--- config.mk ---
export PLATFORM = ihp-sg13g2
export DESIGN_NAME = muldiv_ctrl
export DESIGN_NICKNAME = d
export VERILOG_FILES = /design/src/rtl/muldiv_pkg.sv /design/src/rtl/muldiv_step.sv /design/src/rtl/muldiv_ctrl.sv
export SDC_FILE = /design/constraint.sdc
export NUM_CORES = 1
export LEC_CHECK = 0
export BUFFER_PORTS_ARGS = -buffer_cell sg13g2_buf_4
export CORE_AREA = 18 18 340 215
export CTS_BUF_LIST = sg13g2_buf_16
export DETAILED_ROUTE_END_ITERATION = 10
export DIE_AREA = 0 0 358 233
export PLACE_DENSITY_LB_ADDON = 0.08
export SLEW_MARGIN = 25
export SYNTH_ARGS = -nofsm -noshare
export SYNTH_HDL_FRONTEND = slang
export SYNTH_SLANG_ARGS = --single-unit
--- constraint.sdc ---
create_clock -name clk -period 8.96 [get_ports clk]
set_clock_uncertainty 0.2 [all_clocks]
set_input_delay 0.448 -clock clk [delete_from_list [all_inputs] [get_ports clk]]
set_output_delay 0.448 -clock clk [all_outputs]
set_load 0.1 [all_outputs]
--- src/rtl/muldiv_pkg.sv ---
// Shared types and defaults for the iterative multiply/divide unit.
// Operation encoding matches the EX-stage decoder's 2-bit op field.
package muldiv_pkg;

    localparam int MD_WIDTH = 32;

    typedef enum logic [1:0] {
        MD_MULT  = 2'b00,
        MD_MULTU = 2'b01,
        MD_DIV   = 2'b10,
        MD_DIVU  = 2'b11
    } muldiv_op_t;

    typedef enum logic [1:0] {
        IDLE = 2'b00,
        RUN  = 2'b01,
        FIX  = 2'b10
    } md_state_t;

    function automatic logic op_is_signed(input muldiv_op_t op);
        return (op == MD_MULT) || (op == MD_DIV);
    endfunction

    function automatic logic op_is_div(input muldiv_op_t op);
        return (op == MD_DIV) || (op == MD_DIVU);
    endfunction

endpackage

--- src/rtl/muldiv_step.sv ---
// One iteration of the unsigned multiply/divide datapath.
// Multiply: acc = {partial, multiplier}; Divide: acc = {remainder, dividend/quotient}.
module muldiv_step
    import muldiv_pkg::*;
#(
    parameter int WIDTH = MD_WIDTH
) (
    input  logic               is_div,
    input  logic [2*WIDTH-1:0] acc,
    input  logic [WIDTH-1:0]   operand,
    output logic [2*WIDTH-1:0] acc_next
);

    logic [WIDTH:0] sum;
    logic [WIDTH:0] rem_sh;
    logic [WIDTH:0] diff;

    always_comb begin
        sum      = {1'b0, acc[2*WIDTH-1:WIDTH]} + (acc[0] ? {1'b0, operand} : (WIDTH+1)'(0));
        rem_sh   = acc[2*WIDTH-1:WIDTH-1];
        diff     = rem_sh - {1'b0, operand};
        acc_next = {sum, acc[WIDTH-1:1]};
        if (is_div) begin
            // Remainder is always below the divisor, so the top bit of diff is a clean borrow flag.
            if (!diff[WIDTH]) begin
                acc_next = {diff[WIDTH-1:0], acc[WIDTH-2:0], 1'b1};
            end else begin
                acc_next = {rem_sh[WIDTH-1:0], acc[WIDTH-2:0], 1'b0};
            end
        end
    end

endmodule

--- src/rtl/muldiv_ctrl.sv ---
// Iterative MULT/MULTU/DIV/DIVU unit owning the architectural HI/LO registers.
// Operands are reduced to magnitudes at issue; signs are restored in the FIX cycle.
module muldiv_ctrl
    import muldiv_pkg::*;
#(
    parameter int WIDTH = MD_WIDTH
) (
    input  logic             clk,
    input  logic             reset_n,
    input  logic             start,
    input  logic [1:0]       op,
    input  logic [WIDTH-1:0] srca,
    input  logic [WIDTH-1:0] srcb,
    input  logic             mfhi,
    input  logic             mflo,
    input  logic             mthi,
    input  logic             mtlo,
    output logic [WIDTH-1:0] hi,
    output logic [WIDTH-1:0] lo,
    output logic             busy,
    output logic             stall
);

    localparam int CNT_W = $clog2(WIDTH);
    localparam logic [CNT_W-1:0] LAST = CNT_W'(WIDTH - 1);

    function automatic logic [WIDTH-1:0] neg_if(input logic neg, input logic [WIDTH-1:0] x);
        return neg ? (~x + WIDTH'(1)) : x;
    endfunction

    function automatic logic [2*WIDTH-1:0] neg_wide_if(input logic neg, input logic [2*WIDTH-1:0] x);
        return neg ? (~x + (2*WIDTH)'(1)) : x;
    endfunction

    md_state_t          state, state_next;
    logic [CNT_W-1:0]   count;
    muldiv_op_t         op_in;
    logic               accept;
    logic               in_neg_a, in_neg_b;
    logic [WIDTH-1:0]   in_mag_a, in_mag_b;

    logic               div_q;
    logic               neg_a, neg_b;
    logic [WIDTH-1:0]   mag_a, mag_b;
    logic [2*WIDTH-1:0] acc, acc_next;
    logic [WIDTH-1:0]   step_operand;

    logic [2*WIDTH-1:0] prod;
    logic [WIDTH-1:0]   res_hi, res_lo;

    assign op_in    = muldiv_op_t'(op);
    assign accept   = (state == IDLE) && start;
    assign in_neg_a = op_is_signed(op_in) && srca[WIDTH-1];
    assign in_neg_b = op_is_signed(op_in) && srcb[WIDTH-1];
    assign in_mag_a = neg_if(in_neg_a, srca);
    assign in_mag_b = neg_if(in_neg_b, srcb);

    // Multiply steps add the multiplicand; divide steps subtract the divisor.
    assign step_operand = div_q ? mag_b : mag_a;

    muldiv_step #(.WIDTH(WIDTH)) u_step (
        .is_div   (div_q),
        .acc      (acc),
        .operand  (step_operand),
        .acc_next (acc_next)
    );

    always_ff @(posedge clk or negedge reset_n) begin
        if (!reset_n) begin
            state <= IDLE;
        end else begin
            state <= state_next;
        end
    end

    always_comb begin
        state_next = state;
        case (state)
            IDLE:    if (start) state_next = RUN;
            RUN:     if (count == LAST) state_next = FIX;
            FIX:     state_next = IDLE;
            default: state_next = IDLE;
        endcase
    end

    always_comb begin
        busy  = (state != IDLE);
        stall = busy && (start || mfhi || mflo || mthi || mtlo);
    end

    always_ff @(posedge clk or negedge reset_n) begin
        if (!reset_n) begin
            count <= '0;
        end else if (accept) begin
            count <= '0;
        end else if (state == RUN) begin
            count <= count + 1'b1;
        end
    end

    always_ff @(posedge clk) begin
        if (accept) begin
            div_q <= op_is_div(op_in);
            neg_a <= in_neg_a;
            neg_b <= in_neg_b;
            mag_a <= in_mag_a;
            mag_b <= in_mag_b;
            acc   <= op_is_div(op_in) ? {WIDTH'(0), in_mag_a} : {WIDTH'(0), in_mag_b};
        end else if (state == RUN) begin
            acc <= acc_next;
        end
    end

    // Sign restoration: product and quotient follow the operand-sign XOR, remainder follows the dividend.
    always_comb begin
        prod   = neg_wide_if(neg_a ^ neg_b, acc);
        res_hi = prod[2*WIDTH-1:WIDTH];
        res_lo = prod[WIDTH-1:0];
        if (div_q) begin
            if (mag_b == '0) begin
                res_hi = neg_if(neg_a, mag_a);
                res_lo = '1;
            end else begin
                res_hi = neg_if(neg_a, acc[2*WIDTH-1:WIDTH]);
                res_lo = neg_if(neg_a ^ neg_b, acc[WIDTH-1:0]);
            end
        end
    end

    always_ff @(posedge clk or negedge reset_n) begin
        if (!reset_n) begin
            hi <= '0;
            lo <= '0;
        end else if (state == FIX) begin
            hi <= res_hi;
            lo <= res_lo;
        end else if (state == IDLE && !start) begin
            if (mthi) hi <= srca;
            if (mtlo) lo <= srca;
        end
    end

endmodule

--- ihp-sg13g2_excerpts/config.mk ---
# Excerpt of ihp-sg13g2/config.mk
# The design's config.mk overrides what is set with ?=.
export DONT_USE_CELLS += \
sg13g2_lgcp_1 \
sg13g2_sighold \
sg13g2_slgcp_1 \
sg13g2_dfrbp_2
export MIN_ROUTING_LAYER    ?= Metal2
export MAX_ROUTING_LAYER    ?= Metal5
--- ihp-sg13g2_excerpts/tech.lef ---
# Excerpt of ihp-sg13g2/lef/sg13g2_tech.lef
LAYER Metal1
  TYPE ROUTING ;
  DIRECTION HORIZONTAL ;
  PITCH 0.42 ;
  WIDTH 0.16 ;
END Metal1
LAYER Metal2
  TYPE ROUTING ;
  DIRECTION VERTICAL ;
  PITCH 0.48 ;
  WIDTH 0.20 ;
END Metal2
LAYER Metal3
  TYPE ROUTING ;
  DIRECTION HORIZONTAL ;
  PITCH 0.42 ;
  WIDTH 0.20 ;
END Metal3
LAYER Metal4
  TYPE ROUTING ;
  DIRECTION VERTICAL ;
  PITCH 0.48 ;
  WIDTH 0.20 ;
END Metal4
LAYER Metal5
  TYPE ROUTING ;
  DIRECTION HORIZONTAL ;
  PITCH 0.42 ;
  WIDTH 0.20 ;
END Metal5
# Excerpt of ihp-sg13g2/lef/sg13g2_stdcell.lef
SITE CoreSite
  CLASS CORE ;
  SIZE 0.48 BY 3.78 ;
END CoreSite
--- ihp-sg13g2_excerpts/setRC.tcl ---
# Excerpt of ihp-sg13g2/setRC.tcl
# kohm/um and pF/um, for estimates until the routed wires are extracted.
set_layer_rc -layer Metal2 -resistance 2.53519E-03 -capacitance 1.69121E-04
set_layer_rc -layer Metal3 -resistance 1.54329E-03 -capacitance 1.82832E-04
set_layer_rc -layer Metal4 -resistance 6.31424E-04 -capacitance 1.66454E-04
set_layer_rc -layer Metal5 -resistance 6.84051E-04 -capacitance 8.57431E-05
set_wire_rc -signal -resistance 2.07259E-03 -capacitance 1.73072E-04
set_wire_rc -clock -resistance 2.48603E-03 -capacitance 1.44812E-04
--- ihp-sg13g2_excerpts/cells.lib ---
/* Excerpt of the cell library that the flow read, with its values unchanged. It holds, for a
   selection of cell families, the type with the most total area after synthesis. It also covers
   part of the worst setup path after synthesis. Delay tables are given for some arcs of that path,
   cut to the rows and columns near its slews and loads. Where several tables fit an arc's edges,
   the slowest sets its delay; tables that set no delay on this path are left out. Other cells,
   attributes and tables are omitted. */
/* ihp-sg13g2/lib/sg13g2_stdcell_typ_1p20V_25C.lib */
library (sg13g2_stdcell_typ_1p20V_25C) {
  delay_model : table_lookup;
  capacitive_load_unit (1,pf);
  leakage_power_unit : "1pW";
  time_unit : "1ns";
  voltage_unit : "1V";
  nom_temperature : 25;
  nom_voltage : 1.2;
  operating_conditions (sg13g2_stdcell_typ_1p20V_25C) {
    process : 1;
    temperature : 25;
    voltage : 1.2;
  }
  lu_table_template (TIMING_DELAY_7x7ds1) {
    variable_1 : input_net_transition;
    variable_2 : total_output_net_capacitance;
  }
  cell (sg13g2_a221oi_1) {
    area : 14.5152;
    pin (Y) {
      direction : "output";
      function : "!((A1*A2)+(B1*B2)+C1)";
      timing () {
        related_pin : "B2";
        timing_sense : negative_unate;
        timing_type : combinational;
        when : "(A1 * !A2 * B1 * !C1)";
        cell_rise (TIMING_DELAY_7x7ds1) {
          index_1 ("0.0186, 0.0966");
          index_2 ("0.001, 0.0234");
          values ( \
            "0.107336, 0.3069", \
            "0.136267, 0.33759" \
          );
        }
      }
    }
    pin (A1) {
      direction : "input";
      capacitance : 0.00296655;
    }
    pin (A2) {
      direction : "input";
      capacitance : 0.00300247;
    }
    pin (B1) {
      direction : "input";
      capacitance : 0.00292453;
    }
    pin (B2) {
      direction : "input";
      capacitance : 0.00302059;
    }
    pin (C1) {
      direction : "input";
      capacitance : 0.0028559;
    }
  }
  cell (sg13g2_buf_2) {
    area : 9.072;
    pin (X) {
      direction : "output";
      function : "A";
      timing () {
        related_pin : "A";
        timing_sense : positive_unate;
        timing_type : combinational;
        cell_rise (TIMING_DELAY_7x7ds1) {
          index_1 ("0.0186, 0.0966, 0.174, 0.3294");
          index_2 ("0.001, 0.0468, 0.078");
          values ( \
            "0.0560683, 0.126202, 0.169967", \
            "0.0935084, 0.164723, 0.20844", \
            "0.117733, 0.190429, 0.234213", \
            "0.152792, 0.229717, 0.272788" \
          );
        }
      }
    }
    pin (A) {
      direction : "input";
      capacitance : 0.00261926;
    }
  }
  cell (sg13g2_dfrbpq_1) {
    area : 48.9888;
    cell_leakage_power : 510.516;
    pin (Q) {
      direction : "output";
      function : "IQ";
      timing () {
        related_pin : "CLK";
        timing_sense : non_unate;
        timing_type : rising_edge;
        cell_rise (TIMING_DELAY_7x7ds1) {
          index_1 ("0.0186, 0.0966");
          index_2 ("0.001, 0.0234");
          values ( \
            "0.156312, 0.221556", \
            "0.193883, 0.259702" \
          );
        }
      }
    }
    pin (CLK) {
      direction : "input";
      capacitance : 0.00276968;
    }
    pin (D) {
      direction : "input";
      capacitance : 0.00141962;
    }
    pin (RESET_B) {
      direction : "input";
      capacitance : 0.00508666;
    }
    ff (IQ,IQN) {
      clear : "RESET_B'";
      clocked_on : "CLK";
      next_state : "D";
    }
  }
  cell (sg13g2_nand2_1) {
    area : 7.2576;
    cell_leakage_power : 81.2456;
    pin (Y) {
      direction : "output";
      function : "!(A*B)";
    }
    pin (A) {
      direction : "input";
      capacitance : 0.00288593;
    }
    pin (B) {
      direction : "input";
      capacitance : 0.00297812;
    }
  }
  cell (sg13g2_o21ai_1) {
    area : 9.072;
    cell_leakage_power : 126.64;
    pin (Y) {
      direction : "output";
      function : "!((A1+A2)*B1)";
      timing () {
        related_pin : "A1";
        timing_sense : negative_unate;
        timing_type : combinational;
        cell_fall (TIMING_DELAY_7x7ds1) {
          index_1 ("0.0186, 0.0966, 0.174, 0.3294, 0.6408");
          index_2 ("0.001, 0.0234");
          values ( \
            "0.0463427, 0.141384", \
            "0.0732122, 0.176555", \
            "0.089886, 0.206298", \
            "0.11147, 0.254549", \
            "0.137592, 0.328458" \
          );
        }
      }
    }
    pin (A1) {
      direction : "input";
      capacitance : 0.00337155;
    }
    pin (A2) {
      direction : "input";
      capacitance : 0.0033406;
    }
    pin (B1) {
      direction : "input";
      capacitance : 0.00320963;
    }
  }
  cell (sg13g2_xnor2_1) {
    area : 14.5152;
    cell_leakage_power : 194.767;
    pin (Y) {
      direction : "output";
      function : "!(A^B)";
    }
    pin (A) {
      direction : "input";
      capacitance : 0.00562179;
    }
    pin (B) {
      direction : "input";
      capacitance : 0.00508831;
    }
  }
}
Word level (Yosys, flattened, before mapping)
Cells that the tools add are included.
Cells by class
  $add $sub $neg: 9
  eq/ne operators: 7
  multiplexer cells: 28
  bitwise gates (word level): 7
  reductions and logical operators: 23
Operators by type and width (count)
  32-bit 2-to-1 mux: 18
  64-bit 2-to-1 mux: 5
  32-bit by 1-bit adder with 32-bit output (second input constant): 5
  32-bit inverter: 5
  64-bit by 1-bit adder with 64-bit output (second input constant): 1
  64-bit inverter: 1
  32-bit by 33-bit adder with 33-bit output: 1
  33-bit by 32-bit subtractor with 33-bit output: 1
  32-bit logical NOT: 1
  5-bit 2-to-1 mux: 2
  2-bit nonzero test: 5
  2-bit == test (second input constant): 3
  1-bit logical OR: 6
  2-bit AND reduction: 3
  5-bit by 1-bit adder with 5-bit output (second input constant): 1
  5-bit == test (second input constant): 1
  1-bit logical AND: 5
  2-bit logical NOT: 2
  2-bit 2-to-1 mux: 2
  2-bit != test (second input constant): 2
  2-bit case mux with 2 select lines: 1
  2-bit by 1-bit == test with 1-bit output (second input constant): 1
  1-bit logical NOT: 1
  1-bit bitwise XOR: 1
Storage, ports and cells
  register bits after elaboration: 202
  input port bits: 73
  logic and storage cells: 84

Logic depth before layout (Yosys ltp)
  depth after elaboration: 6
  mapped depth: 25

Cells and area by module
Synthesis repeated with hierarchy kept, for this count alone.
Second synthesis, totals
  cells, all modules: 2796
  area, all modules: 36136.5 µm²
By module, submodules not included
  muldiv_ctrl: instances 1, cells each 1830, area each 26188.9 µm²
  muldiv_step: instances 1, cells each 966, area each 9947.7 µm²

Least setup slack after synthesis
No wires, ideal clock.
  path kind: register -> register
  start point: register div_q
  end point: register acc[61]
  arrival time: 2.697 ns
  slack: 5.937 ns
  cell stages (with the launch flop): 25
  buffers on the path: 8
  period minus slack after synthesis: 3.023 ns
  path through: dfrbpq_1 buf_8 buf_16 buf_8 mux2_2 buf_4 a21o_1 a221oi_1 and3_1 o21ai_1 a221oi_1 buf_2 nor3_1 nor4_2 o21ai_1 buf_2 a221oi_1 buf_2 o21ai_1 nand4_1 buf_4 a21oi_2 or2_1 a221oi_1 o21ai_1
On the way
  longest elaborated chain between the ends: 6
Ends and longest elaborated chain
  start: declaration: line muldiv_ctrl.sv:42  | logic div_q;
  start signal: assignment: line muldiv_ctrl.sv:103  | div_q <= op_is_div(op_in);
  32-bit 2-to-1 mux: line muldiv_ctrl.sv:59  | assign step_operand = div_q ? mag_b : mag_a;
  32-bit 2-to-1 mux or 33-bit by 32-bit subtractor with 33-bit output (tied branches): line muldiv_step.sv:19, muldiv_step.sv:21
  32-bit by 33-bit adder with 33-bit output or 64-bit 2-to-1 mux (tied branches): line muldiv_step.sv:19, muldiv_step.sv:25
  64-bit 2-to-1 mux *: line muldiv_step.sv:23  | if (is_div) begin
  64-bit 2-to-1 mux *: line muldiv_ctrl.sv:109  | end else if (state == RUN) begin
  64-bit 2-to-1 mux *: line muldiv_ctrl.sv:102  | if (accept) begin
  end signal: assignment: line muldiv_ctrl.sv:108  | acc <= op_is_div(op_in) ? {WIDTH'(0), in_mag_a} : {WIDTH'(0), in_mag_b};
  end signal: assignment: line muldiv_ctrl.sv:110  | acc <= acc_next;
  end: declaration: line muldiv_ctrl.sv:45  | logic [2*WIDTH-1:0] acc, acc_next;
Every way passes the cells marked *; elsewhere a longest branch is shown, timed or not. The select of a mux whose other input is x is not followed.
A chain may end at the register's enable or synchronous reset.

Final worst setup path
Same ends and word-level chain as after synthesis.

Use of the excerpt's cells after synthesis
Cells by type
  dfrbpq_1: count 202, area 9895.7 µm²
  o21ai_1: count 376, area 3411.1 µm²
  xnor2_1: count 228, area 3309.5 µm²
  nand2_1: count 338, area 2453.1 µm²
  a221oi_1: count 45, area 653.2 µm²
  buf_2: count 42, area 381.0 µm²
  types not in the excerpt (33): count 1384, area 13717.5 µm²
  all cells: count 2615, area 33821.1 µm²

Worst setup path after synthesis, arc by arc
No wires, ideal clock.
Launch
  path kind: register -> register
  launch clock arrival: 0.0000 ns
Arc by arc
  dfrbpq_1: timing arc CLK to Q, edges rise to rise, slew at the input 0.0000 ns, fanout 1, output load 0.0087 pF, cell delay 0.1698 ns
  buf_8: timing arc A to X, edges rise to rise, slew at the input 0.0467 ns, fanout 3, output load 0.0275 pF, cell delay 0.0800 ns
  buf_16: timing arc A to X, edges rise to rise, slew at the input 0.0284 ns, fanout 10, output load 0.0552 pF, cell delay 0.0715 ns
  buf_8: timing arc A to X, edges rise to rise, slew at the input 0.0280 ns, fanout 10, output load 0.0524 pF, cell delay 0.0806 ns
  mux2_2: timing arc S to X, edges rise to fall, slew at the input 0.0396 ns, fanout 2, output load 0.0066 pF, cell delay 0.1785 ns
  buf_4: timing arc A to X, edges fall to fall, slew at the input 0.0427 ns, fanout 10, output load 0.0279 pF, cell delay 0.0928 ns
  a21o_1: timing arc A2 to X, edges fall to fall, slew at the input 0.0367 ns, fanout 1, output load 0.0029 pF, cell delay 0.1134 ns
  a221oi_1: timing arc B1 to Y, edges fall to rise, slew at the input 0.0282 ns, fanout 1, output load 0.0025 pF, cell delay 0.1125 ns
  and3_1: timing arc A to X, edges rise to rise, slew at the input 0.1034 ns, fanout 2, output load 0.0059 pF, cell delay 0.1405 ns
  o21ai_1: timing arc A1 to Y, edges rise to fall, slew at the input 0.0452 ns, fanout 2, output load 0.0088 pF, cell delay 0.0897 ns
  a221oi_1: timing arc B2 to Y, edges fall to rise, slew at the input 0.0788 ns, fanout 1, output load 0.0027 pF, cell delay 0.1446 ns
  buf_2: timing arc A to X, edges rise to rise, slew at the input 0.1057 ns, fanout 5, output load 0.0154 pF, cell delay 0.1188 ns
  nor3_1: timing arc A to Y, edges rise to fall, slew at the input 0.0460 ns, fanout 1, output load 0.0057 pF, cell delay 0.0507 ns
  nor4_2: timing arc B to Y, edges fall to rise, slew at the input 0.0445 ns, fanout 5, output load 0.0190 pF, cell delay 0.2229 ns
  o21ai_1: timing arc A1 to Y, edges rise to fall, slew at the input 0.2200 ns, fanout 1, output load 0.0026 pF, cell delay 0.1050 ns
  buf_2: timing arc A to X, edges fall to fall, slew at the input 0.0592 ns, fanout 4, output load 0.0117 pF, cell delay 0.0945 ns
  a221oi_1: timing arc A1 to Y, edges fall to rise, slew at the input 0.0325 ns, fanout 1, output load 0.0027 pF, cell delay 0.1268 ns
  buf_2: timing arc A to X, edges rise to rise, slew at the input 0.1076 ns, fanout 5, output load 0.0187 pF, cell delay 0.1245 ns
  o21ai_1: timing arc A1 to Y, edges rise to fall, slew at the input 0.0522 ns, fanout 1, output load 0.0029 pF, cell delay 0.0662 ns
  nand4_1: timing arc D to Y, edges fall to rise, slew at the input 0.0407 ns, fanout 1, output load 0.0039 pF, cell delay 0.0524 ns
  buf_4: timing arc A to X, edges rise to rise, slew at the input 0.0490 ns, fanout 6, output load 0.0228 pF, cell delay 0.1050 ns
  a21oi_2: timing arc A2 to Y, edges rise to fall, slew at the input 0.0409 ns, fanout 2, output load 0.0056 pF, cell delay 0.0586 ns
  or2_1: timing arc A to X, edges fall to fall, slew at the input 0.0515 ns, fanout 1, output load 0.0030 pF, cell delay 0.1108 ns
  a221oi_1: timing arc B2 to Y, edges fall to rise, slew at the input 0.0283 ns, fanout 1, output load 0.0033 pF, cell delay 0.1314 ns
  o21ai_1: timing arc B1 to Y, edges rise to fall, slew at the input 0.1113 ns, fanout 1, output load 0.0014 pF, cell delay 0.0557 ns
At the end point
  arrival time: 2.6970 ns
  required time: 8.6336 ns
  slack: 5.9365 ns

==> out/qor.txt <==
CTS resizes = 0
Metal3 routed WL = 40000 um
Initial antenna violation count = 0
Run status = completed
Synth unique cells = 39
Crit path time final = 4760 ps
Syn Area/Cell = 12.9 um2
Starting Density = 54.6%
Diode count = 0
Vias in the first global route = 18.3k
Ys Warns = 1
Yosys reg bits = 202
Crit share post-route = 53.1%
Synth top area share = 29.3%
Fraction of layout cells with a size suffix above 1 = 7.71%
Residual DRC = 0
Worst Tran Pin Value = 622 ps
Setup TNS = 0 ps
Main synth FF type = dfrbpq_1
Final hold violation count = 0
P&R area growth vs syn = 9.62%
NetSw = 3.17 mW
Top Ports = 139
Core Box Area = 62000 um2
Tightest Hold Check Type = reg -> reg
Chip width = 358 um
Sequential Power Share = 31.2%
Worst skew pair latency = 270 ps
Worst path required time = 8900 ps
Count leader, synth = o21ai_1
Fill cells = 3498
Wire length per cell = 30.0 um
Mapped Area = 33800 um2
Clk pwr share = 12.2%
Root Buffer = buf_16
Max-fanout violation count = 0
Drt pass-1 iters = 5
Pwr/cell area = 190 nW/um2
Clk buf depth = 3
First-pass GRT wire length = 128000 um
GPL Wtd Cong = 0.529
CTS tree = done
Max-slew violation count = 0
Type of origin of the critical path = register
Placed insts = 2782
Cells after Synth = 2615
Pin count of the biggest net entering global routing = 9
Non-filler cells, final = 2816
Postcts setup bufs = 0
Area contributors post-synth = dfrbpq_1 29%, o21ai_1 10%, xnor2_1 9.8%
Detail Placement HPWL = 68500 um
Largest area contributor in the netlist = dfrbpq_1
Most frequent cells after synthesis = 376 x o21ai_1, 338 x nand2_1, 257 x buf_1, 244 x nor2_1, 228 x xnor2_1
Post-synthesis sequential area ratio = 29.3%
Sw Share = 45.1%
Nets = 2888
Metal2 wire length = 40900 um
WL Metal4 = 3540 um
CP Class = reg -> reg
Total CTS buffers = 31
Total number of vias = 18.3k
Port bufs = 138
Gate power share = 56.5%
Worst vdd rail ir drop = 7160 uV
Max_slew headroom = 75.2%
Leak = 1740 nW
Setup-failing EPs final = 0
Reg clk slew, reported paths = 30 ps
Hold buffers post-CTS = 0
Taps Inserted = 0
Max FO, Critical Path = 8
Gr ovfl total = 0
Final ANT Viol Nets = 0
Die footprint = 83400 um2
CTS sink count = 202
Htree depth = 2
Internal power = 3.86 mW
Critical Path AT = 4700 ps
Num rows = 51
Drt initial violations = 1335
Die Height = 233 um
GRT Overall Usage = 12.8%
CP Capture Type = register
Vias/cell = 6.51
Top achievable clock speed = 210 MHz
Post-Route WL = 84400 um
Max Cap Violations = 0
RSZ-0062 raised after global routing = no
## worst max-delay path, cell delays in order, from the launching register on
cell      delay (ps)
dfrbpq_1         260
buf_1            230
buf_1            190
buf_1            180
buf_1            210
buf_1            190
mux2_1           260
buf_1            170
a21oi_1          130
o21ai_1           90
a221oi_1         170
nor2_1            90
a221oi_1         450
nor3_1           160
nor4_2           310
o21ai_1          200
a221oi_1         380
o21ai_1          130
nand4_1          160
a21oi_2          100
or2_1            130
a221oi_1         160
o21ai_1           60
## registers in the layout, summed over array words and instances, names as in the netlist
signal  flops
state       2
acc        64
count       5
neg_a       1
neg_b       1
mag_b      32
mag_a      32
lo         32
hi         32
div_q       1
## metrics by stage
step	hold slack [ps]	setup WS [ps]	cell area (um2)	util, %	total power [mW]
after floorplan	71.9	5940	34800	-	5.31
after global placement	102	4520	35500	57.3	6.03
after detailed placement	110	4310	35500	57.3	6.10
after CTS	122	4310	37100	59.8	6.97
after global routing	149	3860	37100	59.8	7.46
final	118	4200	37100	59.8	7.03
## final timing paths
| path | end | slack, ps | cells after the start | startpoint |
|---|---|---|---|---|
| max in group asynchronous | lo[0]$_DFFE_PN0P_ | 7250 | 5 | reset_n |
| min in group asynchronous | hi[29]$_DFFE_PN0P_ | 210 | 1 | reset_n |
| worst max register to register | acc[61]$_SDFFCE_PP0P_ | 4200 | 22 | div_q$_DFFE_PP_ |
| worst min-delay path | lo[0]$_DFFE_PN0P_ | 120 | 2 | lo[0]$_DFFE_PN0P_ |
| worst min register to register | lo[0]$_DFFE_PN0P_ | 120 | 2 | lo[0]$_DFFE_PN0P_ |
| worst max-delay path | acc[61]$_SDFFCE_PP0P_ | 4200 | 22 | div_q$_DFFE_PP_ |
## kinds of logic (layout without fill, tap and decap cells)
kind of cell	count (synthesis)	after routing	synth area share (%)
AO/OA/AOI/OAI	703	703	20.4
XOR/XNOR	287	287	12.3
buffers and inverters	416	487	10.0
flip-flops	202	202	29.3
multiplexers	93	93	5.01
other	1	131	0.0215
AND/OR/NAND/NOR	913	913	23.0
## layer usage
metal   track usage [%]  vias up  part of all wire, %
Metal5                0        -                0.036
Metal4            0.330        8                  4.2
Metal3             22.3      565                   47
Metal2             29.4     8573                   48
Metal1                -     9196                    -
## power groups by stage
| stage | clock [mW] | combinational [mW] | sequential, mW |
|---|---|---|---|
| 2_1_floorplan | 0 | 2.91 | 2.41 |
| 3_3_place_gp | 0 | 3.84 | 2.19 |
| 3_5_place_dp | 0 | 3.90 | 2.20 |
| 4_1_cts | 0.855 | 3.93 | 2.19 |
| 5_1_grt | 0.889 | 4.33 | 2.24 |
| 6_report | 0.860 | 3.98 | 2.19 |
## cell usage in the layout (no fill, tap or decap), types with 6 or more instances in the layout
cell type and n:
or2_1 23, dfrbpq_1 202, nor4_2 16, inv_1 76, nand4_1 21, o21ai_1 376
and2_1 60, buf_16 34, tiehi 131, buf_4 138, nor4_1 17, or3_1 8
or4_1 10, a21oi_1 170, nand3b_1 9, nand3_1 46, nand2b_1 27, a22oi_1 79
nor3_2 11, a21o_1 30, nor2b_1 18, xor2_1 59, xnor2_1 228, nand2_1 338
and4_1 8, a221oi_1 45, nor3_1 43, buf_1 235, and3_1 6, mux2_1 90
nor2_1 244
## area by class of cell
class                      count  area (um2)  share of cell area, %
clock buffer                  34        1540                   4.16
inverter                      80         443                   1.19
timing repair buffer         373        3710                   10.0
multi-input combinational   1996       20500                   55.4
tie                          131         951                   2.56
sequential                   202        9900                   26.7
(Power assumes the default switching activity.)
